$ cat src/rtl/fetch_controller.sv
// Fetch-stage controller: issues sequential fetch addresses to a synchronous-read
// instruction memory, tracks the single in-flight read and buffers returned
// instructions in a 2-entry FIFO towards decode. Handles redirect, halt and
// out-of-range faults.
module fetch_controller #(
    parameter int              WORD      = 64,
    parameter int              INSTR_LEN = 32,
    parameter logic [WORD-1:0] RESET_PC  = '0,
    parameter int              IMEM_SIZE = 1024
) (
    input  logic                 clk,
    input  logic                 reset_n,
    output logic [WORD-1:0]      imem_addr,
    input  logic [INSTR_LEN-1:0] imem_instr,
    input  logic                 redirect,
    input  logic [WORD-1:0]      redirect_pc,
    input  logic                 halt,
    output logic                 out_valid,
    input  logic                 out_ready,
    output logic [INSTR_LEN-1:0] out_instr,
    output logic [WORD-1:0]      out_pc,
    output logic                 fault
);

    localparam logic [WORD-1:0] IMEM_WORDS = WORD'(IMEM_SIZE);

    logic [WORD-1:0]      fetch_pc;
    logic                 rsp_valid;
    logic [WORD-1:0]      rsp_pc;
    logic [1:0]           count;
    logic [WORD-1:0]      pc0, pc1;
    logic [INSTR_LEN-1:0] instr0, instr1;
    logic                 fault_q;

    logic                 pop;
    logic                 push;
    logic [2:0]           occupancy;
    logic                 oor;
    logic                 can_issue;
    logic                 issue;

    // The two low bits of a redirect target are dropped by design.
    logic                 unused_redirect_bits;
    assign unused_redirect_bits = ^redirect_pc[1:0];

    // Issue/capture decisions; occupancy counts slots that will be taken after this edge.
    always_comb begin
        pop       = (count != 2'd0) && out_ready && !redirect;
        push      = rsp_valid && !redirect;
        occupancy = {1'b0, count} + {2'b00, rsp_valid} - {2'b00, pop};
        oor       = (fetch_pc >> 2) >= IMEM_WORDS;
        can_issue = !redirect && !halt && !fault_q && (occupancy <= 3'd1);
        issue     = can_issue && !oor;
    end

    // Fetch address and in-flight read tracking; redirect squashes the pending read.
    always_ff @(posedge clk or negedge reset_n) begin
        if (!reset_n) begin
            fetch_pc  <= RESET_PC;
            rsp_valid <= 1'b0;
            rsp_pc    <= '0;
        end else if (redirect) begin
            fetch_pc  <= {redirect_pc[WORD-1:2], 2'b00};
            rsp_valid <= 1'b0;
        end else begin
            rsp_valid <= issue;
            if (issue) begin
                rsp_pc   <= fetch_pc;
                fetch_pc <= fetch_pc + WORD'(4);
            end
        end
    end

    // Sticky out-of-range flag, raised only when a fetch was otherwise allowed.
    always_ff @(posedge clk or negedge reset_n) begin
        if (!reset_n) begin
            fault_q <= 1'b0;
        end else if (redirect) begin
            fault_q <= 1'b0;
        end else if (can_issue && oor) begin
            fault_q <= 1'b1;
        end
    end

    // Two-entry shifting FIFO; slot 0 is always the head presented to decode.
    always_ff @(posedge clk or negedge reset_n) begin
        if (!reset_n) begin
            count  <= 2'd0;
            pc0    <= '0;
            pc1    <= '0;
            instr0 <= '0;
            instr1 <= '0;
        end else if (redirect) begin
            count <= 2'd0;
        end else begin
            case ({push, pop})
                2'b10: begin
                    if (count == 2'd0) begin
                        pc0    <= rsp_pc;
                        instr0 <= imem_instr;
                    end else begin
                        pc1    <= rsp_pc;
                        instr1 <= imem_instr;
                    end
                    count <= count + 2'd1;
                end
                2'b01: begin
                    pc0    <= pc1;
                    instr0 <= instr1;
                    count  <= count - 2'd1;
                end
                2'b11: begin
                    if (count == 2'd1) begin
                        pc0    <= rsp_pc;
                        instr0 <= imem_instr;
                    end else begin
                        pc0    <= pc1;
                        instr0 <= instr1;
                        pc1    <= rsp_pc;
                        instr1 <= imem_instr;
                    end
                end
                default: ;
            endcase
        end
    end

    assign imem_addr = fetch_pc;
    assign out_valid = (count != 2'd0);
    assign out_instr = instr0;
    assign out_pc    = pc0;
    assign fault     = fault_q;

endmodule

$ cat config.mk
export PLATFORM = ihp-sg13g2
export DESIGN_NAME = fetch_controller
export DESIGN_NICKNAME = d
export VERILOG_FILES = /design/src/rtl/fetch_controller.sv
export SDC_FILE = /design/constraint.sdc
export NUM_CORES = 1
export LEC_CHECK = 0
export ABC_AREA = 1
export BUFFER_PORTS_ARGS = -buffer_cell sg13g2_buf_2
export CELL_PAD_IN_SITES_DETAIL_PLACEMENT = 0
export CELL_PAD_IN_SITES_GLOBAL_PLACEMENT = 1
export CORE_MARGIN = 20
export CORE_UTILIZATION = 39
export DETAILED_ROUTE_END_ITERATION = 16
export PLACE_DENSITY = 0.75
export SLEW_MARGIN = 20
export SYNTH_ARGS = -nofsm -noshare
export SYNTH_HDL_FRONTEND = slang
export SYNTH_SLANG_ARGS = --single-unit
$ cat constraint.sdc
create_clock -name clk -period 1.9 [get_ports clk]
set_input_delay 0.19 -clock clk [delete_from_list [all_inputs] [get_ports clk]]
set_output_delay 0.19 -clock clk [all_outputs]
set_load 0.02 [all_outputs]
==> results of run 1 <==
==> worst min path at each step <==
| stage | end | from | slack (ns) | cells past startpoint |
|---|---|---|---|---|
| 2_1_floorplan | rsp_pc[60]$_DFFE_PN0P_ | rsp_pc[60]$_DFFE_PN0P_ | 0.27 | 2 |
| 3_3_place_gp | rsp_pc[22]$_DFFE_PN0P_ | rsp_pc[22]$_DFFE_PN0P_ | 0.28 | 2 |
| 3_5_place_dp | rsp_pc[56]$_DFFE_PN0P_ | rsp_pc[56]$_DFFE_PN0P_ | 0.28 | 2 |
| 4_1_cts | imem_addr[23]$_DFFE_PN0P_ | redirect_pc[23] | 0.007 | 3 |
| 5_1_grt | imem_addr[23]$_DFFE_PN0P_ | redirect_pc[23] | 0.005 | 3 |
| 6_report | imem_addr[19]$_DFFE_PN0P_ | redirect_pc[19] | 0.05 | 3 |
==> through the flow <==
step / worst slack [ns] / power (uW)
floorplan: 0.798 / 12300
global placement: 0.296 / 13600
global route: 0.106 / 19500
detailed placement: 0.259 / 13700
finish: 0.305 / 18800
CTS: 0.230 / 19000
==> routing by layer <==
layer	vias to the layer above	global-route usage (%)	wire length, um
Metal5	-	0	0
Metal4	0	0	318
Metal3	66	12.9	23300
Metal2	4431	16.5	23800
Metal1	5348	-	-
==> report_power, final <==
group | total (uW) | switching, uW | internal [uW]
Combinational | 2730 | 1620 | 1120
Clock | 5290 | 1880 | 3400
Sequential | 10800 | 482 | 10300
Total | 18800 | 3980 | 14800
==> cell families after synthesis <==
kind of cell	after synthesis	synth area share (%)
mux	33	2.47
simple gates	396	12.6
compound gates	322	12.8
buf+inv	216	8.11
xor+xnor	2	0.120
other cells	1	0.0300
flops	316	63.9
==> worst max-delay path, stage by stage (launching register included) <==
cell      delay, ns
dfrbpq_1       0.22
inv_1          0.07
nand2_2        0.07
nand2_2        0.05
nor2_2         0.04
a21oi_1        0.19
buf_8          0.15
buf_1          0.17
buf_1          0.13
buf_1          0.19
a22oi_1        0.12
o21ai_1        0.06
==> cells in the final DEF, fill, tap and decap left out, types with 2 or more instances in the layout <==
cell | Yosys | routed
buf_1 | 10 | 171
inv_2 | 3 | 3
nand2_2 | 5 | 5
nand2_1 | 263 | 263
nand4_1 | 2 | 2
buf_2 | 35 | 274
nor2_1 | 81 | 81
dfrbpq_1 | 316 | 316
o21ai_1 | 221 | 221
nor2b_2 | 2 | 2
inv_4 | 2 | 3
tielo | 1 | 4
mux2_1 | 33 | 33
nor3_2 | 5 | 5
xnor2_1 | 2 | 2
nand2b_1 | 3 | 3
nand3_1 | 26 | 26
nor2_2 | 4 | 4
nand3b_1 | 2 | 2
buf_8 | 26 | 18
a21oi_1 | 6 | 6
buf_16 | 0 | 40
inv_1 | 123 | 123
a22oi_1 | 94 | 94
==> registers in the layout, indices dropped and copies added (netlist names) <==
signal and cells:
rsp_valid 1, out_pc 62, fault 1, instr1 32, out_instr 32, rsp_pc 62
pc1 62, imem_addr 62, count 2
==> area by class of cell <==
cell class              instances  area (sq um)  share of cell area [%]
flip-flops and latches        316         15500                    53.4
multi-input cells             753          6770                    23.4
repair buffers                455          3950                    13.6
clock buffers                  49          2030                    6.99
inverters                     128           713                    2.46
tie cells                       4          29.0                   0.100
clock inverters                 1          10.9                  0.0376
==> results.json, run 1 <==
{
  "outcome": "complete, no violations",
  "htree_levels": 3,
  "rows": 65,
  "finalWirelength_um": 47400,
  "cp-end-kind": "flip-flop",
  "grt_max_degree": 9,
  "post-route-period-util_pct": 83.9,
  "hpwl_um": 37000,
  "setup_viol": 0,
  "power.density_nw_per_um2": 649,
  "cts_setup_buffers": 0,
  "hold_buffers": 0,
  "syn_area_per_cell_sq_um": 18.8,
  "dr.pass1.iters": 4,
  "finalClockSkew_ns": 0.00945,
  "grt_pass1_vias": 10800,
  "antenna_found_initial": 0,
  "tns_ns": 0,
  "cap_viol_max_count": 0,
  "cts.clk_slew.worst_paths_ns": 0.03,
  "r2r_cells": 11,
  "grt_pass1_wl_um": 73200,
  "synth_cell_types": 28,
  "pin_count": 263,
  "hp-class": "input port to flip-flop",
  "drt_iter0_drc": 376,
  "drv_slew": 0,
  "clockBufferDepth": 3,
  "rsz0062_at_grt": "no",
  "ys_warn_count": 1,
  "wl_per_cell_um": 27.8,
  "dpl_cell_area_sq_um": 26900,
  "vias_per_cell": 5.77,
  "clock-sinks": 316,
  "cts_tree": "built",
  "synth_most_common_cell": "dfrbpq_1",
  "irDropWorstVdd_mv": 42.4,
  "port-buffer-count": 256,
  "syn_area_sq_um": 24200,
  "clkLatencyLatePin_ns": 0.31,
  "ys_seq_area_share_pct": 63.9,
  "tightest_slew_ns": 0.248,
  "syn_inst": 1286,
  "grt_overflow": 0,
  "critical_path.endpoint": "out_instr[30]$_DFFE_PN0P_",
  "r2r_setup_slack_ns": 0.31,
  "fp.dieH_um": 289,
  "dr_total_vias": 9845,
  "timing.rr.end": "out_instr[30]$_DFFE_PN0P_",
  "crit_type": "flip-flop to flip-flop",
  "cellLeakagePower_uw": 2.20,
  "grt_use_total_pct": 7.29,
  "synth_top_area_share_pct": 63.9,
  "netlist_top_cells_area": "dfrbpq_1, o21ai_1, nand2_1, a22oi_1, inv_1",
  "max_slew_margin_pct": 90.1,
  "whs_ns": 0.0504,
  "drive_gt1_share_pct": 20.9,
  "r2r-start": "count[0]$_DFFE_PN0P_",
  "synth_top_area_cell": "dfrbpq_1",
  "drv_fanout": 0,
  "finalWeightedCongestion": 0.605,
  "stdcell_count": 1706,
  "start_util_pct": 39.6,
  "hold_viol": 0,
  "core-area_sq_um": 61100,
  "ctsResizeCount": 0,
  "arrival_ns": 1.77,
  "ys.flop_type": "dfrbpq_1",
  "syn2layout_area_growth_pct": 19.7,
  "start_kind": "flip-flop",
  "postLayoutCellArea_sq_um": 29000,
  "maxClockFrequency_mhz": 627,
  "utilization_pct": 47.4,
  "die_area_sq_um": 83600,
  "ant_nets": 0,
  "synthTopCellsByCount": "dfrbpq_1, nand2_1, o21ai_1",
  "period_needed_ns": 1.59,
  "crit_start": "count[0]$_DFFE_PN0P_",
  "crit_required_ns": 2.07,
  "route.detailed.drc": 0,
  "cts_made_buffers": 49,
  "ys_ff_latch": 316,
  "diodes": 0,
  "root_buffer": "buf_8",
  "fin_nets": 1808,
  "dieWidth_um": 289,
  "n_fill_cell": 3512,
  "crit_fanout": 8,
  "tap_cells": 0,
  "placedCellCount": 1656
}
Power figures use the tool's default switching activity.
==> inputs of run 2 (changes only) <==
--- a/config.mk
+++ b/config.mk
@@ -5,14 +5,14 @@
 export SDC_FILE = /design/constraint.sdc
 export NUM_CORES = 1
 export LEC_CHECK = 0
-export ABC_AREA = 1
+export ABC_AREA = 0
 export BUFFER_PORTS_ARGS = -buffer_cell sg13g2_buf_2
 export CELL_PAD_IN_SITES_DETAIL_PLACEMENT = 0
 export CELL_PAD_IN_SITES_GLOBAL_PLACEMENT = 1
 export CORE_MARGIN = 20
 export CORE_UTILIZATION = 39
 export DETAILED_ROUTE_END_ITERATION = 16
-export PLACE_DENSITY = 0.75
+export PLACE_DENSITY = 0.78
 export SLEW_MARGIN = 20
 export SYNTH_ARGS = -nofsm -noshare
 export SYNTH_HDL_FRONTEND = slang
==> constraint.sdc (replaced) <==
create_clock -name clk -period 1.45 [get_ports clk]
set_input_delay 0.145 -clock clk [delete_from_list [all_inputs] [get_ports clk]]
set_output_delay 0.145 -clock clk [all_outputs]
set_load 0.02 [all_outputs]
==> run 2 against run 1 <==
Effect of this change: sequential cell count is the same; critical path depth down 4; largest cell class unchanged; count of clock-buffer cells in the layout did not move; first-iteration DRC count shrank 12%; fmax is 14% higher; clock power rose by 30%; non-clock buffer count increased by 36; sequential share of layout area decreased by 0.65 points.
==> results.json, run 2 <==
{
  "ys_seq_area_share_pct": 66.5,
  "setup_viol": 0,
  "clkLatencyLatePin_ns": 0.31,
  "crit_type": "flip-flop to flip-flop",
  "cp-end-kind": "flip-flop",
  "wl_per_cell_um": 29.8,
  "regArea_sq_um": 15500,
  "cellLeakagePower_uw": 2.02,
  "layout_common_cells": "dfrbpq_1, buf_2, o21ai_1",
  "dr_total_vias": 9386,
  "dr.max_layer_used": "Metal4",
  "root_buffer": "buf_8",
  "synth_top_area_cell": "dfrbpq_1",
  "start_kind": "flip-flop",
  "irDropWorstVdd_mv": 9.63,
  "dr.pass1.iters": 4,
  "wl_metal2_um": 23400,
  "vias_per_cell": 5.96,
  "grt_pass1_vias": 10200,
  "syn2layout_area_growth_pct": 26.2,
  "placedCellCount": 1498,
  "post-route-period-util_pct": 96.4,
  "crit_buf_inv": 2,
  "fp.dieH_um": 284,
  "cts_tree": "built",
  "hpwl_um": 36600,
  "synth_most_common_cell": "dfrbpq_1",
  "clock-sinks": 316,
  "maxClockFrequency_mhz": 716,
  "fin_nets": 1678,
  "start_util_pct": 40.1,
  "slowest_delay_ns": 0.23,
  "ant_nets": 0,
  "ys.flop_type": "dfrbpq_1",
  "multi_input_area_sq_um": 6350,
  "cts_made_buffers": 49,
  "syn_inst": 1122,
  "hp-class": "input port to flip-flop",
  "final_common_cell": "dfrbpq_1",
  "finalClockSkew_ns": 0.0124,
  "wl_metal3_um": 23300,
  "crit_slowest_cell": "or4_1",
  "port-buffer-count": 256,
  "core-area_sq_um": 58100,
  "period_needed_ns": 1.40,
  "finalWirelength_um": 47000,
  "finalWeightedCongestion": 0.624,
  "grt_max_degree": 9,
  "cap_viol_max_count": 0,
  "synthTopCellsByCount": "dfrbpq_1, o21ai_1, nand2_1",
  "antenna_found_initial": 0,
  "clockBufferDepth": 3,
  "syn_area_per_cell_sq_um": 20.8,
  "hold_viol": 0,
  "crit_fanout": 8,
  "grt_use_total_pct": 7.45,
  "crit_required_ns": 1.63,
  "route.detailed.drc": 0,
  "n_fill_cell": 3170,
  "route.metal4.wl_um": 324,
  "diodes": 0,
  "drt_iter0_drc": 332,
  "stdcell_count": 1576,
  "htree_levels": 3,
  "arrival_ns": 1.57,
  "grt_pass1_wl_um": 71400,
  "tightest_slew_ns": 0.307,
  "synth_cell_types": 31,
  "whs_ns": 0.0316,
  "dpl_cell_area_sq_um": 26600,
  "ys_warn_count": 1,
  "drv_fanout": 0,
  "netlist_top_cells_area": "dfrbpq_1, o21ai_1, mux2_1, a22oi_1, nand2_1",
  "tap_cells": 0,
  "grt_overflow": 0,
  "die_area_sq_um": 80800,
  "drive_gt1_share_pct": 26.0,
  "outcome": "complete, no violations",
  "path_delay_family": "simple AND/OR/NAND/NOR gates",
  "ys_ff_latch": 316,
  "utilization_pct": 50.6,
  "dieWidth_um": 284,
  "path_cells": "nor4_2 > nand4_1 > buf_1 > or4_1 > buf_4 > or4_1 > nand4_1",
  "rsz0062_at_grt": "yes",
  "power.density_nw_per_um2": 678,
  "max_slew_margin_pct": 87.8,
  "syn_area_sq_um": 23300,
  "rows": 63,
  "pin_count": 263,
  "synth_top_area_share_pct": 66.5,
  "cts.clk_slew.worst_paths_ns": 0.03,
  "drv_slew": 0,
  "postLayoutCellArea_sq_um": 29400
}
==> run 2: layout make-up <==
class                      count  share of cell area (%)
tie                            4                  0.0988
sequential                   316                    52.8
multi-input combinational    613                    21.6
inverter                     102                    1.89
timing repair buffer         491                    16.7
clock buffer                  49                    6.90
clock inverter                 1                  0.0371
==> run 2: kinds of logic (layout without fill, tap and decap cells) <==
family	count (synthesis)	after routing	synth area share (%)
compound gates	356	356	14.7
flops	316	316	66.5
simple gates	193	193	7.49
buf+inv	192	643	6.36
mux	62	62	4.83
xor+xnor	2	2	0.125
other cells	1	4	0.0312
==> run 2: layer usage <==
layer,vias to the layer above,track usage (%)
Metal5,-,0
Metal4,0,0
Metal3,71,13.4
Metal2,4254,16.6
Metal1,5061,-
==> run 2: what timing repair did <==
| item | CTS | global route |
|---|---|---|
| setup buffers | 4 | 9 |
| endpoints found under the setup margin | 54 | 98 |
| gates resized for setup | 7 | 41 |
| hold buffers | 1 | 14 |
| pin swaps | 1 | 15 |
| hold endpoints to repair | 1 | 14 |
==> run 2: report_power, final <==
group	total (uW)	switching, uW	internal [uW]
registers	12100	156	11900
clock network	6860	2400	4460
logic	1020	568	449
total	19900	3120	16800
==> run 2: worst paths after layout <==
kind | end | start | slack [ns] | depth (start not counted)
max | imem_addr[8]$_DFFE_PN0P_ | imem_addr[15]$_DFFE_PN0P_ | 0.05 | 7
min | imem_addr[35]$_DFFE_PN0P_ | redirect_pc[35] | 0.03 | 2
max reg2reg | imem_addr[8]$_DFFE_PN0P_ | imem_addr[15]$_DFFE_PN0P_ | 0.05 | 7
min reg2reg | instr1[7]$_DFFE_PN0P_ | instr1[7]$_DFFE_PN0P_ | 0.28 | 2
max in group asynchronous | pc1[38]$_DFFE_PN0P_ | reset_n | 0.73 | 4
min in group asynchronous | imem_addr[56]$_DFFE_PN0P_ | reset_n | 0.26 | 2
==> run 2: through the flow <==
step / setup slack (ns) / setup TNS [ns] / power, uW
3_3_place_gp: 0.0665 / 0 / 13100
2_1_floorplan: 0.185 / 0 / 12500
5_1_grt: -0.0304 / -0.267 / 20400
3_5_place_dp: -0.249 / -10.42 / 13100
4_1_cts: -0.0141 / -0.0523 / 20000
6_report: 0.0527 / 0 / 19900
==> inputs of run 3 (changes only) <==
--- a/config.mk
+++ b/config.mk
@@ -12,6 +12,7 @@
 export CORE_MARGIN = 20
 export CORE_UTILIZATION = 39
 export DETAILED_ROUTE_END_ITERATION = 16
+export HOLD_SLACK_MARGIN = 0.06
 export PLACE_DENSITY = 0.78
 export SLEW_MARGIN = 20
 export SYNTH_ARGS = -nofsm -noshare
==> run 3 against run 2 <==
Effect of this change: cell count up 4.8%; critical endpoint unchanged; die area unchanged; first-iteration DRC count up 4.5%; largest cell class unchanged; highest routed layer is now Metal5; critical path type unchanged; core utilization up 2.2 points.
==> results.json, run 3 (synthesized netlist as in run 2, its figures left out) <==
{
  "dpl_cell_area_sq_um": 26600,
  "timing.rr.end": "imem_addr[8]$_DFFE_PN0P_",
  "crit_buf_inv": 2,
  "grt_pass1_vias": 10600,
  "finalWirelength_um": 49600,
  "start_kind": "flip-flop",
  "cp_num_cells": 7,
  "fp.dieH_um": 284,
  "dr_total_vias": 9858,
  "hp-class": "input port to flip-flop",
  "drive_gt1_share_pct": 24.6,
  "clockBufferDepth": 3,
  "grt_pass1_wl_um": 75500,
  "grt_max_degree": 9,
  "hold_viol": 0,
  "crit_required_ns": 1.63,
  "syn2layout_area_growth_pct": 31.5,
  "critical_path.endpoint": "imem_addr[8]$_DFFE_PN0P_",
  "path_delay_family": "simple AND/OR/NAND/NOR gates",
  "power.density_nw_per_um2": 656,
  "clock-sinks": 316,
  "start_util_pct": 40.1,
  "clkLatencyLatePin_ns": 0.31,
  "r2r_cells": 7,
  "period_needed_ns": 1.40,
  "dr.pass1.iters": 5,
  "finalWeightedCongestion": 0.624,
  "hpwl_um": 36600,
  "stdcell_count": 1652,
  "n_fill_cell": 3024,
  "max_slew_margin_pct": 87.7,
  "arrival_ns": 1.58,
  "antenna_found_initial": 0,
  "crit_type": "flip-flop to flip-flop",
  "htree_levels": 3,
  "grt_use_total_pct": 7.87,
  "irDropWorstVdd_mv": 9.63,
  "root_buffer": "buf_8",
  "cellLeakagePower_uw": 1.98,
  "drv_slew": 0,
  "ant_nets": 0,
  "core-area_sq_um": 58100,
  "r2r-start": "imem_addr[19]$_DFFE_PN0P_",
  "tightest_slew_ns": 0.307,
  "cts_made_buffers": 49,
  "maxClockFrequency_mhz": 714,
  "path_cells": "nor4_2 > nand4_1 > buf_1 > or4_1 > buf_4 > or4_1 > nand4_1",
  "fin_nets": 1754,
  "final_common_cell": "dfrbpq_1",
  "outcome": "complete, no violations",
  "diodes": 0,
  "drv_fanout": 0,
  "regArea_sq_um": 15500,
  "crit_fanout": 8,
  "die_area_sq_um": 80800,
  "cp-end-kind": "flip-flop",
  "cap_viol_max_count": 0,
  "wl_per_cell_um": 30.0,
  "pin_count": 263,
  "finalClockSkew_ns": 0.0115,
  "port-buffer-count": 256,
  "rsz0062_at_grt": "yes",
  "rows": 63,
  "multi_input_area_sq_um": 6350,
  "layout_common_cells": "dfrbpq_1, buf_2, o21ai_1",
  "post-route-period-util_pct": 96.5,
  "vias_per_cell": 5.97,
  "slowest_delay_ns": 0.23,
  "grt_overflow": 0,
  "drt_iter0_drc": 347,
  "placedCellCount": 1498,
  "tap_cells": 0,
  "crit_start": "imem_addr[19]$_DFFE_PN0P_",
  "cts_tree": "built",
  "dieWidth_um": 284,
  "crit_slowest_cell": "or4_1",
  "r2r_setup_slack_ns": 0.05,
  "setup_viol": 0,
  "route.detailed.drc": 0,
  "postLayoutCellArea_sq_um": 30600,
  "cts.clk_slew.worst_paths_ns": 0.03
}
run 3: cell types whose count changed in the layout (fill, tap and decap cells not counted):
cell           before  now
dfrbpq_1          307  309
buf_1             140  139
dlygate4sd3_1      15   93
dfrbpq_2            9    7
buf_2             299  298
run 3: where the power goes:
group          total, uW  switching (uW)  internal [uW]
combinational       1170             606            560
clock               6870            2410           4460
sequential         12100             164          11900
run 3: area by class of cell:
cell class | instances | share of cell area (%)
Clock buffer | 49 | 6.62
Sequential cell | 316 | 50.6
Tie cell | 4 | 0.0948
Inverter | 102 | 1.81
Timing Repair Buffer | 567 | 20.1
Multi-Input combinational cell | 613 | 20.7
Clock inverter | 1 | 0.0355
run 3: worst min-delay path by stage:
stage | from | endpoint | cells past startpoint | slack (ns)
global placement | pc1[3]$_DFFE_PN0P_ | pc1[3]$_DFFE_PN0P_ | 2 | 0.27
CTS | redirect_pc[9] | imem_addr[9]$_DFFE_PN0P_ | 3 | 0.09
floorplan | reset_n | count[0]$_DFFE_PN0P_ | 0 | 0.24
global route | redirect_pc[9] | imem_addr[9]$_DFFE_PN0P_ | 3 | 0.08
finish | redirect_pc[9] | imem_addr[9]$_DFFE_PN0P_ | 3 | 0.11
detailed placement | pc1[42]$_DFFE_PN0P_ | pc1[42]$_DFFE_PN0P_ | 2 | 0.28
run 3: repair_timing:
| action | in CTS | in global routing |
|---|---|---|
| hold buffers | 93 | 0 |
| resized for setup | 7 | 38 |
| pin swaps | 1 | 16 |
| setup buffers | 4 | 7 |
| setup endpoints to repair | 54 | 99 |
| hold endpoints to repair | 124 | 0 |
run 3: metrics by stage:
step                      worst slack, ns  total power [uW]  hold slack (ns)  utilization (%)  TNS (ns)
final                              0.0501             20100            0.111             52.7         0
after global routing              -0.0331             20600           0.0838             52.7    -0.334
after CTS                         -0.0141             20100           0.0920             52.1   -0.0523
after detailed placement           -0.249             13100            0.277             45.9    -10.42
after global placement             0.0665             13100            0.272             45.9         0
after floorplan                     0.185             12500            0.242                -         0
run 3: routing by layer:
metal | routed length, um | vias to the layer above | track usage, %
Metal1 | - | 5217 | -
Metal2 | 25300 | 4514 | 18.4
Metal3 | 23600 | 121 | 13.5
Metal4 | 656 | 6 | 0
Metal5 | 148 | - | 0
run 3: worst reg2reg max path: cells and delay by family (launching register included):
kind	cells	stage delay, ns
simple gates	5	0.84
flops	1	0.21
buf+inv	2	0.23
